**src/rtl/vlc_pack_rr.sv**
```systemverilog
// Round-robin VLC merger: packs NCH show-ahead code FIFOs into MSB-first OUT_W-bit words.
// Define VLC_BITCNT_EN to add the saturating vlc_total_bits counter output.
module vlc_pack_rr #(
    parameter int NCH    = 4,
    parameter int CODE_W = 16,
    parameter int LEN_W  = 5,
    parameter int OUT_W  = 32
) (
    input  logic                    clk,
    input  logic                    rstN,
    input  logic                    vlc_glue_start,
    output logic                    vlc_glue_done,
    input  logic                    src_empty,
    input  logic                    src_end,
    input  logic [NCH-1:0]          vlc_empty,
    input  logic [NCH*LEN_W-1:0]    vlc_len,
    input  logic [NCH*CODE_W-1:0]   vlc_code,
    output logic [NCH-1:0]          vlc_rd,
    output logic [OUT_W-1:0]        vlc_glue_data,
    output logic                    vlc_glue_valid,
    input  logic                    vlc_glue_ready,
    output logic                    vlc_glue_last,
    output logic [$clog2(OUT_W):0]  vlc_glue_nbits,
    output logic                    vlc_len_err,
`ifdef VLC_BITCNT_EN
    output logic [31:0]             vlc_total_bits,
`endif
    output logic [1:0]              dbg_state
);

    localparam int ACC_W  = OUT_W + CODE_W;
    localparam int FILL_W = $clog2(ACC_W + 1);
    localparam int PTR_W  = (NCH > 1) ? $clog2(NCH) : 1;
    localparam int NB_W   = $clog2(OUT_W) + 1;

    typedef enum logic [1:0] {
        S_IDLE  = 2'd0,
        S_RUN   = 2'd1,
        S_FLUSH = 2'd2,
        S_DONE  = 2'd3
    } state_t;

    state_t             state_q, state_d;
    logic [PTR_W-1:0]   ptr_q, ptr_d;
    logic [FILL_W-1:0]  fill_q, fill_d, fill_ae;
    logic [ACC_W-1:0]   acc_q, acc_d, acc_ae, ins_bits;
    logic [OUT_W-1:0]   data_q, data_d;
    logic               valid_q, valid_d;
    logic               last_q, last_d;
    logic [NB_W-1:0]    nbits_q, nbits_d;
    logic               err_q, err_d;
    logic [NCH-1:0]     rd_c;

    logic [LEN_W-1:0]   cur_len, eff_len;
    logic [CODE_W-1:0]  cur_code, code_mask, code_aligned;
    logic               cur_empty, too_long;
    logic               out_free, end_cond, flush_now, emit, pflush, consume;

`ifdef VLC_BITCNT_EN
    logic [31:0]        bits_q, bits_d;
    logic [32:0]        bits_sum;
`endif

    always_comb begin
        state_d  = state_q;
        ptr_d    = ptr_q;
        fill_d   = fill_q;
        acc_d    = acc_q;
        data_d   = data_q;
        valid_d  = valid_q;
        last_d   = last_q;
        nbits_d  = nbits_q;
        err_d    = err_q;
        rd_c     = '0;
        cur_len  = '0;
        cur_code = '0;
        cur_empty = 1'b1;
`ifdef VLC_BITCNT_EN
        bits_d   = bits_q;
        bits_sum = '0;
`endif

        out_free  = !valid_q || vlc_glue_ready;
        end_cond  = src_end && src_empty && (&vlc_empty);
        // A word emitted in the cycle RUN sees the end condition is already the final one.
        flush_now = (state_q == S_FLUSH) || ((state_q == S_RUN) && end_cond);

        for (int i = 0; i < NCH; i++) begin
            if (ptr_q == PTR_W'(i)) begin
                cur_len   = vlc_len[i*LEN_W +: LEN_W];
                cur_code  = vlc_code[i*CODE_W +: CODE_W];
                cur_empty = vlc_empty[i];
            end
        end

        too_long     = cur_len > LEN_W'(CODE_W);
        eff_len      = too_long ? LEN_W'(CODE_W) : cur_len;
        // Wraps to all-ones when eff_len == CODE_W.
        code_mask    = (CODE_W'(1) << eff_len) - CODE_W'(1);
        code_aligned = (cur_code & code_mask) << (LEN_W'(CODE_W) - eff_len);

        if (valid_q && vlc_glue_ready) begin
            valid_d = 1'b0;
        end

        fill_ae = fill_q;
        acc_ae  = acc_q;
        emit    = (fill_q >= FILL_W'(OUT_W)) && out_free;
        pflush  = (state_q == S_FLUSH) && (fill_q != '0) && (fill_q < FILL_W'(OUT_W)) && out_free;

        if (emit) begin
            data_d  = acc_q[ACC_W-1 -: OUT_W];
            valid_d = 1'b1;
            nbits_d = NB_W'(OUT_W);
            fill_ae = fill_q - FILL_W'(OUT_W);
            acc_ae  = acc_q << OUT_W;
            last_d  = flush_now && (fill_ae == '0);
        end else if (pflush) begin
            data_d  = acc_q[ACC_W-1 -: OUT_W];
            valid_d = 1'b1;
            nbits_d = NB_W'(fill_q);
            last_d  = 1'b1;
            fill_ae = '0;
            acc_ae  = '0;
        end

        ins_bits = {code_aligned, {OUT_W{1'b0}}} >> fill_ae;
        consume  = (state_q == S_RUN) && !cur_empty && (fill_ae < FILL_W'(OUT_W));

        fill_d = fill_ae;
        acc_d  = acc_ae;

        if (consume) begin
            rd_c   = NCH'(1) << ptr_q;
            acc_d  = acc_ae | ins_bits;
            fill_d = fill_ae + FILL_W'(eff_len);
            ptr_d  = (ptr_q == PTR_W'(NCH - 1)) ? '0 : ptr_q + 1'b1;
            if (too_long) begin
                err_d = 1'b1;
            end
`ifdef VLC_BITCNT_EN
            bits_sum = {1'b0, bits_q} + 33'(eff_len);
            bits_d   = bits_sum[32] ? 32'hFFFF_FFFF : bits_sum[31:0];
`endif
        end

        case (state_q)
            S_IDLE, S_DONE: begin
                if (vlc_glue_start) begin
                    state_d = S_RUN;
                    ptr_d   = '0;
                    fill_d  = '0;
                    acc_d   = '0;
                    err_d   = 1'b0;
`ifdef VLC_BITCNT_EN
                    bits_d  = '0;
`endif
                end
            end
            S_RUN: begin
                if (end_cond) begin
                    state_d = S_FLUSH;
                end
            end
            S_FLUSH: begin
                if ((fill_q == '0) && !valid_q) begin
                    state_d = S_DONE;
                end
            end
            default: state_d = S_IDLE;
        endcase
    end

    always_ff @(posedge clk or negedge rstN) begin
        if (!rstN) begin
            state_q <= S_IDLE;
            ptr_q   <= '0;
            fill_q  <= '0;
            acc_q   <= '0;
            data_q  <= '0;
            valid_q <= 1'b0;
            last_q  <= 1'b0;
            nbits_q <= '0;
            err_q   <= 1'b0;
        end else begin
            state_q <= state_d;
            ptr_q   <= ptr_d;
            fill_q  <= fill_d;
            acc_q   <= acc_d;
            data_q  <= data_d;
            valid_q <= valid_d;
            last_q  <= last_d;
            nbits_q <= nbits_d;
            err_q   <= err_d;
        end
    end

`ifdef VLC_BITCNT_EN
    always_ff @(posedge clk or negedge rstN) begin
        if (!rstN) begin
            bits_q <= '0;
        end else begin
            bits_q <= bits_d;
        end
    end

    assign vlc_total_bits = bits_q;
`endif

    assign vlc_rd         = rd_c;
    assign vlc_glue_data  = data_q;
    assign vlc_glue_valid = valid_q;
    assign vlc_glue_last  = last_q;
    assign vlc_glue_nbits = nbits_q;
    assign vlc_len_err    = err_q;
    assign vlc_glue_done  = (state_q == S_DONE);
    assign dbg_state      = state_q;

endmodule

```
**config.mk**
```make
export PLATFORM = asap7
export DESIGN_NAME = vlc_pack_rr
export DESIGN_NICKNAME = d
export VERILOG_FILES = /design/src/rtl/vlc_pack_rr.sv
export SDC_FILE = /design/constraint.sdc
export NUM_CORES = 1
export LEC_CHECK = 0
export BUFFER_PORTS_ARGS = -buffer_cell BUFx4_ASAP7_75t_R
export CAP_MARGIN = 25
export CORE_MARGIN = 1.2
export CORE_UTILIZATION = 55
export CORNER = BC
export CTS_CLUSTER_DIAMETER = 40
export DETAILED_ROUTE_END_ITERATION = 10
export MAX_ROUTING_LAYER = M5
export PLACE_DENSITY = 0.75
export SETUP_SLACK_MARGIN = 20.0
export SLEW_MARGIN = 0
export SYNTH_ARGS = -nofsm -noshare
export SYNTH_HDL_FRONTEND = slang
export SYNTH_SLANG_ARGS = --single-unit
```
**constraint.sdc**
```tcl
# times in ps, capacitances in fF
create_clock -name clk -period 1180 [get_ports clk]
set_clock_uncertainty 15 [all_clocks]
set_input_delay 59 -clock clk [delete_from_list [all_inputs] [get_ports clk]]
set_output_delay 59 -clock clk [all_outputs]
set_load 0.5 [all_outputs]
```
## Word level (Yosys, flattened, before mapping)

Index checks and enable logic that the tools add are counted.

| operators by class | value |
|---|---|
| add/subtract/negate cells | 5 |
| $lt $le $gt $ge | 4 |
| equal/unequal tests | 9 |
| shift-type cells | 4 |
| multiplexer cells | 45 |
| bitwise gates (word level) | 2 |
| reduce and logical (&&, ||, !) cells | 26 |

Operators with widths:

| operator | count |
|---|---|
| 48-bit two-way mux | 5 |
| 16-bit two-way mux | 4 |
| 32-bit two-way mux | 2 |
| 48-bit bitwise OR | 1 |
| 48-bit by 6-bit right shift with 48-bit output | 1 |
| 6-bit two-way mux | 7 |
| 5-bit two-way mux | 5 |
| 16-bit bitwise AND | 1 |
| 1-bit by 5-bit left shift with 16-bit output, first input constant | 1 |
| 16-bit by 5-bit left shift with 16-bit output | 1 |
| 16-bit by 2-bit subtractor with 16-bit output, second input constant | 1 |
| 2-bit two-way mux | 7 |
| 1-bit two-way mux | 13 |
| 1-bit logical AND | 12 |
| 6-bit logical NOT | 2 |
| 6-bit < comparator, second input constant | 2 |
| 2-bit == test, second input constant | 4 |
| 6-bit by 5-bit adder with 6-bit output | 1 |
| 6-bit >= comparator, second input constant | 1 |
| 2-bit case mux with 3 select lines | 1 |
| 6-bit nonzero test | 1 |
| 6-bit subtractor, second input constant | 1 |
| 5-bit > comparator, second input constant | 1 |
| 5-bit subtractor, first input constant | 1 |
| 14 further kinds | 19 |

| word-level totals | value |
|---|---|
| register bits after elaboration | 99 |
| bits of input ports | 94 |
| output and inout port bits | 48 |

## Logic depth before layout (Yosys ltp)

Gate-level depths: netlist (run 1).

| depth | value |
|---|---|
| word-level depth | 16 |
| depth in mapped cells | 15 |
| gate-level depth less buffers | 13 |

## Worst setup path before layout (run 1)

No wires, ideal clock.

| timing path | value |
|---|---|
| path kind | reg-to-reg |
| start | reg ptr_q[0] |
| end | reg acc_q[3] |
| library setup time | 5.9 ps |
| data arrival time | 373.4 ps |
| path slack | 785.7 ps |
| stages on the path, launching flop included | 14 |
| path buffers | 1 |
| cells stage by stage | DFFASRHQNx1 BUFx6f AND2x2 AO211x2 AO222x2 OA21x2 AO32x2 AO32x1 AO221x1 OA21x2 AO222x2 OR2x2 OA211x2 OA211x2 |

| between the ends | value |
|---|---|
| word-level cells in the longest chain between the ends | 16 |
| elaborated cells between the ends (all ways) | 31 |
| classes of those cells | 2 x add/sub; 1 x order compare; 3 x eq/ne; 3 x shift; 16 x mux; 2 x bitwise; 4 x reduce/logical |

Ends and longest elaborated chain:

| what | RTL line | text |
|---|---|---|
| start, declared | 44 | `logic [PTR_W-1:0] ptr_q, ptr_d;` |
| start signal, assigned | 187 | `ptr_q <= ptr_d;` |
| 2-bit logical NOT | 89 | `if (ptr_q == PTR_W'(i)) begin` |
| 5-bit two-way mux (4 in a row) | 89 |  |
| 5-bit > comparator | 96 | `too_long = cur_len > LEN_W'(CODE_W);` |
| 5-bit two-way mux | 97 | `eff_len = too_long ? LEN_W'(CODE_W) : cur_len;` |
| 1-bit by 5-bit left shift with 16-bit output | 99 | `code_mask = (CODE_W'(1) << eff_len) - CODE_W'(1);` |
| 16-bit by 2-bit subtractor with 16-bit output | 99 |  |
| 16-bit bitwise AND | 100 | `code_aligned = (cur_code & code_mask) << (LEN_W'(CODE_W) - eff_len);` |
| 16-bit by 5-bit left shift with 16-bit output | 100 |  |
| 48-bit by 6-bit right shift with 48-bit output | 127 | `ins_bits = {code_aligned, {OUT_W{1'b0}}} >> fill_ae;` |
| 48-bit bitwise OR | 135 | `acc_d = acc_ae \| ins_bits;` |
| 48-bit two-way mux * | 133 | `if (consume) begin` |
| 48-bit two-way mux | 149 | `if (vlc_glue_start) begin` |
| 48-bit two-way mux * | 147 | `case (state_q)` |
| via acc_d[3] | 46 | `logic [ACC_W-1:0] acc_q, acc_d, acc_ae, ins_bits;` |
| end signal, assigned | 179 | `acc_q <= '0;` |
| end signal, assigned | 189 | `acc_q <= acc_d;` |
| end, declared | 46 |  |

Mark *: on every way through the listed nets, which the timed path passes. The rest lies on a longest branch.
A chain may end at the register's enable or synchronous reset.

## Final worst setup path (run 1)

Same ends and word-level chain as after synthesis.

==> results of run 1 <==
-- worst max path at each step --
stage	from	to	slack [ps]	cells after the start
floorplan	ptr_q[0]	acc_q[3]	786	13
global placement	ptr_q[0]	acc_q[3]	521	14
detailed placement	ptr_q[0]	acc_q[3]	515	14
CTS	ptr_q[0]	acc_q[3]	510	14
global route	ptr_q[0]	acc_q[3]	475	14
finish	ptr_q[0]	acc_q[3]	490	14
-- Yosys cell counts (all sizes together) (3+ instances only) --
library cell and count:
AOI211 14, OA21 79, BUF 77, OAI21 24, AO221 18, AO222 5, OR4 9, OA211 63
OA31 5, AO22 15, AND2 76, AOI21 14, OAI22 7, INV 107, NAND2 76, OR3 44
XOR2 3, AO32 42, OR2 25, AO211 21, AND3 50, DFFASRHQN 99, AOI22 9, AO21 59
XNOR2 5, NOR2 26, AND4 18
-- per-layer routing --
metal  up-vias  routed length (um)  track usage
M2        5735                1060        0.292
M7           -                   0            -
M1        3947                   -            -
M4         140                 436       0.0249
M5           0                 134       0.0368
M3         997                1620        0.255
M6           0                   0            -
-- registers in the layout, indices dropped and copies added (netlist names) --
| register | cells |
|---|---|
| vlc_glue_data | 32 |
| vlc_glue_valid | 1 |
| fill_q | 6 |
| ptr_q | 2 |
| vlc_len_err | 1 |
| acc_q | 48 |
| dbg_state | 2 |
| vlc_glue_last | 1 |
| vlc_glue_nbits | 6 |
-- layout make-up --
cell class	count	share of cell area
clock buffers	9	0.00625
clock inverters	7	0.0112
inverters	107	0.0322
multi-input cells	728	0.543
flip-flops and latches	99	0.255
well taps	110	0.0218
tie cells	99	0.0294
repair buffers	146	0.101
-- worst max-delay path: stages (launching register included) --
cell and delay [ps]:
DFFASRHQNx1 118, BUFx3 56, INVx4 41, AO211x2 33, NAND2x1 60, INVx1 57, AO21x2 53, AO32x2 45
AO32x1 26, AO221x1 28, OA21x2 24, AO222x2 31, OR2x2 18, OA211x2 25, OA211x2 22
-- per-stage QoR --
| step | worst slack [ps] | cells | instance area, um^2 | utilization | hold slack, ps |
|---|---|---|---|---|---|
| 2_1_floorplan | 786 | 1110 | 132 | - | 22.6 |
| 3_3_place_gp | 521 | 1289 | 144 | 0.641 | 25.3 |
| 3_5_place_dp | 515 | 1289 | 144 | 0.641 | 24.2 |
| 4_1_cts | 510 | 1305 | 147 | 0.653 | 10.1 |
| 5_1_grt | 475 | 1305 | 147 | 0.653 | 7.35 |
| 6_report | 490 | 1305 | 147 | 0.653 | 8.18 |
-- cell families after synthesis --
| family | Yosys count | synth area share |
|---|---|---|
| AO/OA/AOI/OAI | 387 | 0.377 |
| AND/OR/NAND/NOR | 329 | 0.230 |
| buffers and inverters | 184 | 0.0846 |
| flip-flops | 99 | 0.293 |
| XOR/XNOR | 8 | 0.0100 |
| adder cells (fa/ha/maj) | 4 | 0.00523 |
| other | 1 | 0.000341 |
==> flow_summary.ini, run 1 <==
[status]
status = complete, no violations

[floorplan]
die_y_um = 17.7
core_um2 = 225
num_rows = 55
die_w_um = 17.7
die_area_um2 = 312
start_util = 0.569
ios = 142

[sta]
period_minus_slack_ps = 690
finalSetupTns_ps = 0
tightest_slew_ps = 230
relSlewSlack = 0.280
finalSetupViolCount = 0
finalCritPeriodShare = 0.585
hold_viol_final = 0
fmax_mhz = 1450
rsz0062_at_grt = false
drv_slew = 0

[drt]
viasPerCell = 8.29
detail_route.wl_per_cell_um = 2.49
via_count = 10800
antenna_left = 0
dr.first_iter.drc_count = 316
totalWireLength_mm = 3.24
drc = 0
first_pass_iters = 4

[finish]
drive_gt1_frac = 0.387
nNetsFinal = 1286
seqCellArea_um2 = 37.5
areaGrowthSynthToFinish_pct = 14.7
multi_input_area_um2 = 79.8
layout_commonest_cell = BUFx4
num_antenna_cells = 0
n_fill_cell = 1292
layout_common_cells = BUFx4, INVx1, DFFASRHQNx1, TIEHIx1, OA21x2

[placement]
io_buffers = 141
dp_hpwl_mm = 2.43
place_congestion = 0.667

[synth]
synth_seq_cells = 99
synth_top_area_share = 0.293
syn_inst = 1012
netlist_area_um2 = 128
synth-main-ff-cell = DFFASRHQNx1
yosysSeqAreaShare = 0.293
synth_area_per_cell_um2 = 0.127
yosysTopAreaCell = DFFASRHQNx1
synth_area_leaders = DFFASRHQNx1, OA21x2, OA211x2
netlist-cell-type-count = 49
ys_warn_count = 1
async_flop_share = 1.00

[setup_path]
worstPathArrival_ps = 723
worstReg2RegEnd = acc_q[3]
path_class = flop to flop
critPathMaxFanout = 39
worstPathRequired_ps = 1213
reg2reg_from = ptr_q[0]
startpoint_type = flop
critPathCaptureType = flop
reg2reg_depth = 14
regToRegSetupSlack_ps = 490

[grt]
gr-usage-all-layers = 0.163
overflow = 0
grt_max_degree = 100
grt_first_pass_wirelength_mm = 5.01
grt_pass1_vias = 9538

[clocking]
ctsHoldBuffers = 0
clkTransAtPathRegs_ps = 27
clock_latency_ps = 53
cts_sinks = 99
cts_made_buffers = 9
cts-root-buf = BUFx4
cts_setup_buffers = 0
cts_tree = done
cts_max_path_buffers = 2
cts_resized = 0
h-tree-depth = 3

[hold_path]
hold_path.class = primary input to asynchronous set/reset pin

[run]
maxCapViolCount = 0
Power of run 1 is not shown: default switching activity piles up to over one toggle a cycle in this logic, so the estimate is an artifact.
==> inputs of run 2 (changes only) <==
- clock period: 1180 -> 642 ps (I/O delays scaled with it)
==> flow_summary.ini, run 2 (synthesized netlist as in run 1, its figures left out) <==
[placement]
io_buffers = 141
place_congestion = 0.646
dp_hpwl_mm = 2.45

[hold_path]
hold_path.class = primary input to asynchronous set/reset pin

[drt]
route.m3.wl_mm = 1.64
via_count = 10900
first_pass_iters = 5
wl_m4_um = 396
viasPerCell = 8.27
dr.first_iter.drc_count = 438
detail_route.wl_per_cell_um = 2.49
m2Wirelength_mm = 1.09
totalWireLength_mm = 3.27
antenna_left = 0
drc = 0

[clocking]
clock_latency_ps = 55
cts_max_path_buffers = 2
cts_resized = 0
h-tree-depth = 3
cts_made_buffers = 9
cts_setup_buffers = 0
cts_sinks = 99
clkTransAtPathRegs_ps = 29
cts-root-buf = BUFx4
ctsHoldBuffers = 5
cts_tree = done

[setup_path]
critPathCaptureType = flop
worstPathRequired_ps = 675
critPathSlowestCell = AO21x2
critPathMaxFanout = 29
cp_top_family = compound AO/OA/AOI/OAI gates
crit_chain = BUFx3 > AND2x2 > AO211x2 > NAND2x1 > BUFx3 > INVx1 > AO21x2 > AO32x2 > AO32x1 > AO221x1 > OA21x2 > AO222x2 > OR2x2 > OA211x2 > OA211x2
startpoint_type = flop
path_class = flop to flop
cp.buffers_inverters = 3
worstPathArrival_ps = 548
slowest_delay_ps = 53

[grt]
grt_max_degree = 100
grt_pass1_vias = 9467
overflow = 0
gr-usage-all-layers = 0.162
grt_first_pass_wirelength_mm = 4.99

[floorplan]
core_um2 = 225
die_y_um = 17.7
die_w_um = 17.7
die_area_um2 = 312
num_rows = 55
start_util = 0.569
ios = 142

[finish]
layout_common_cells = BUFx4, INVx1, DFFASRHQNx1, TIEHIx1, OA21x2
nNetsFinal = 1297
layout_commonest_cell = BUFx4
drive_gt1_frac = 0.392
n_fill_cell = 1275
areaGrowthSynthToFinish_pct = 15.5
num_antenna_cells = 0
regMostFlops = acc_q
largest_reg_flops = 48

[status]
violations = hold timing
status = finished with violations

[sta]
relSlewSlack = 0.292
finalCritPeriodShare = 0.803
finalSetupViolCount = 0
tightest_slew_ps = 227
hold_viol_final = 6
rsz0062_at_grt = false
worst_hold_slack_ps = -8.75
drv_slew = 0
fmax_mhz = 1940
period_minus_slack_ps = 515
finalSetupTns_ps = 0

[run]
maxCapViolCount = 0
## run 2: worst reg2reg max path, delay by kind of cell, from the launching register on
kind	cells	stage delay [ps]
simple gates	3	68
compound gates	9	286
buf+inv	3	101
flops	1	42
## run 2: path summary, 6_finish.rpt
kind / start / end / slack, ps / depth (start not counted)
setup / recovery: ptr_q[0] / acc_q[3] / 127 / 15
hold / removal: rstN / vlc_glue_data[16] / -9 / 2
setup reg to reg: ptr_q[0] / acc_q[3] / 127 / 15
hold reg to reg: vlc_glue_nbits[4] / vlc_glue_nbits[4] / 25 / 1
max in group asynchronous: rstN / fill_q[1] / 550 / 2
min in group clk: src_empty / dbg_state[1] / 4 / 4
## run 2: final cells by class
class	instances	area (um^2)	share of cell area
clock buffers	9	0.919	0.00620
clock inverters	7	1.84	0.0124
inverters	107	4.74	0.0320
multi-input cells	728	79.8	0.539
flip-flops and latches	99	37.5	0.253
well taps	110	3.21	0.0217
tie cells	99	4.33	0.0292
repair buffers	157	15.7	0.106
## run 2: through the flow
stage          utilization  cell area [um^2]  cells  hold WS (ps)  setup slack [ps]
6_report             0.657               148   1316         -8.75               127
2_1_floorplan            -               132   1110         0.197               248
4_1_cts              0.657               148   1316          1.72               139
3_5_place_dp         0.643               145   1295          24.0               140
5_1_grt              0.657               148   1316          2.32               119
3_3_place_gp         0.643               145   1295          24.2               146
## run 2: layer usage
metal	vias to the layer above	GRT usage	part of all wire
M3	933	0.254	0.50
M1	3969	-	-
M5	0	0.0391	0.045
M2	5848	0.285	0.33
M7	-	-	0
M6	0	-	0
M4	133	0.0283	0.12
Power of run 2 is left out for the same reason.
==> inputs of run 3 (changes only) <==
- CORE_UTILIZATION: 55 -> 53
- PLACE_DENSITY: 0.75 -> 0.76
- clock period: 642 -> 474 ps (I/O delays scaled with it)
==> flow_summary.ini, run 3 (synthesized netlist as in run 1, its figures left out) <==
[setup_path]
startpoint_type = flop
slowest_delay_ps = 54
path_class = flop to flop
critPathMaxFanout = 25
critPathCaptureType = flop
critPathSlowestCell = DFFASRHQNx1
path_common_cell = OA211x2
worstPathArrival_ps = 475
cp.buffers_inverters = 2
crit_chain = BUFx3 > AND2x2 > AO211x2 > NAND2x1 > INVx1 > AO21x2 > AO32x2 > AO32x1 > AO221x1 > OA21x2 > AO222x2 > OR2x2 > OA211x2 > OA211x2
cp_top_family = compound AO/OA/AOI/OAI gates
worstPathRequired_ps = 505

[finish]
layout_common_cells = BUFx4, INVx1, DFFASRHQNx1, TIEHIx1, OA21x2
regMostFlops = acc_q
nNetsFinal = 1312
multi_input_area_um2 = 79.8
areaGrowthSynthToFinish_pct = 16.2
seqCellArea_um2 = 37.5
num_antenna_cells = 0
largest_reg_flops = 48
drive_gt1_frac = 0.400
layout_commonest_cell = BUFx4
n_fill_cell = 1329

[placement]
place_congestion = 0.640
io_buffers = 141
dp_hpwl_mm = 2.51
dp_slack_ps = 43.3

[drt]
viasPerCell = 8.24
antenna_left = 0
dr.first_iter.drc_count = 343
drc = 0
wl_m4_um = 340
via_count = 11000
m2Wirelength_mm = 1.07
route.m3.wl_mm = 1.69
detail_route.wl_per_cell_um = 2.45
totalWireLength_mm = 3.27
first_pass_iters = 4

[sta]
setup_ws_ps = 30.2
tightest_slew_ps = 274
finalSetupViolCount = 0
finalCritPeriodShare = 0.936
period_minus_slack_ps = 444
relSlewSlack = 0.143
fmax_mhz = 2250
hold_viol_final = 0
finalSetupTns_ps = 0
drv_slew = 0
rsz0062_at_grt = false

[floorplan]
core_um2 = 239
die_w_um = 18.0
start_util = 0.538
die_area_um2 = 322
die_y_um = 18.0
ios = 142
num_rows = 57

[grt]
m4_usage = 0.0178
use_m2 = 0.269
gr-usage-all-layers = 0.156
grt_first_pass_wirelength_mm = 5.05
grt_pass1_vias = 9615
use_m3 = 0.255
overflow = 0
busiest_layer = M2
grt_max_degree = 100

[clocking]
cts_made_buffers = 9
cts_tree = done
cts_sinks = 99
clkTransAtPathRegs_ps = 25
clock_latency_ps = 53
h-tree-depth = 3
cts-root-buf = BUFx4
cts_max_path_buffers = 2

[run]
maxCapViolCount = 0

[hold_path]
hold_path.class = primary input to flop

[status]
status = complete, no violations
[run 3: area by class of cell]
cell class | count | area share
repair buffers | 172 | 0.114
clock buffers | 10 | 0.00734
flip-flops and latches | 99 | 0.252
well taps | 114 | 0.0223
clock inverters | 6 | 0.00724
tie cells | 99 | 0.0291
multi-input cells | 728 | 0.536
inverters | 107 | 0.0318
[run 3: metrics by stage]
step | utilization | cell area [um^2] | hold slack [ps] | instances
2_1_floorplan | - | 132 | -8.20 | 1110
3_3_place_gp | 0.612 | 146 | 24.7 | 1308
5_1_grt | 0.625 | 149 | 6.27 | 1335
4_1_cts | 0.624 | 149 | 2.79 | 1333
6_report | 0.625 | 149 | 7.00 | 1335
3_5_place_dp | 0.612 | 146 | 24.3 | 1308
[run 3: repair_timing]
action,4_1_cts,5_1_grt
endpoints found under the setup margin,0,0
setup buffers,0,0
hold buffers,9,2
resized for setup,0,0
hold endpoints to repair,53,9
[run 3: worst paths after layout]
| path | start | endpoint | slack [ps] | cells after the start |
|---|---|---|---|---|
| setup / recovery | ptr_q[0] | acc_q[3] | 30 | 14 |
| hold reg to reg | vlc_glue_nbits[4] | vlc_glue_nbits[4] | 25 | 1 |
| setup reg to reg | ptr_q[0] | acc_q[3] | 30 | 14 |
| min in group asynchronous | rstN | vlc_glue_data[17] | 7 | 4 |
| hold / removal | vlc_glue_ready | fill_q[5] | 7 | 5 |
| max in group asynchronous | rstN | vlc_glue_nbits[4] | 356 | 4 |
[run 3: metal layers]
| metal | share of wire | up-vias |
|---|---|---|
| M7 | 0 | - |
| M3 | 0.52 | 910 |
| M6 | 0 | 0 |
| M5 | 0.051 | 0 |
| M1 | - | 4000 |
| M2 | 0.33 | 5930 |
| M4 | 0.10 | 161 |
[run 3: worst reg2reg max path, delay by kind of cell, from the launching register on]
kind | cells | stage delay (ps)
simple gates | 3 | 56
flops | 1 | 54
buf+inv | 2 | 36
compound gates | 9 | 276
Power of run 3 is left out for the same reason.
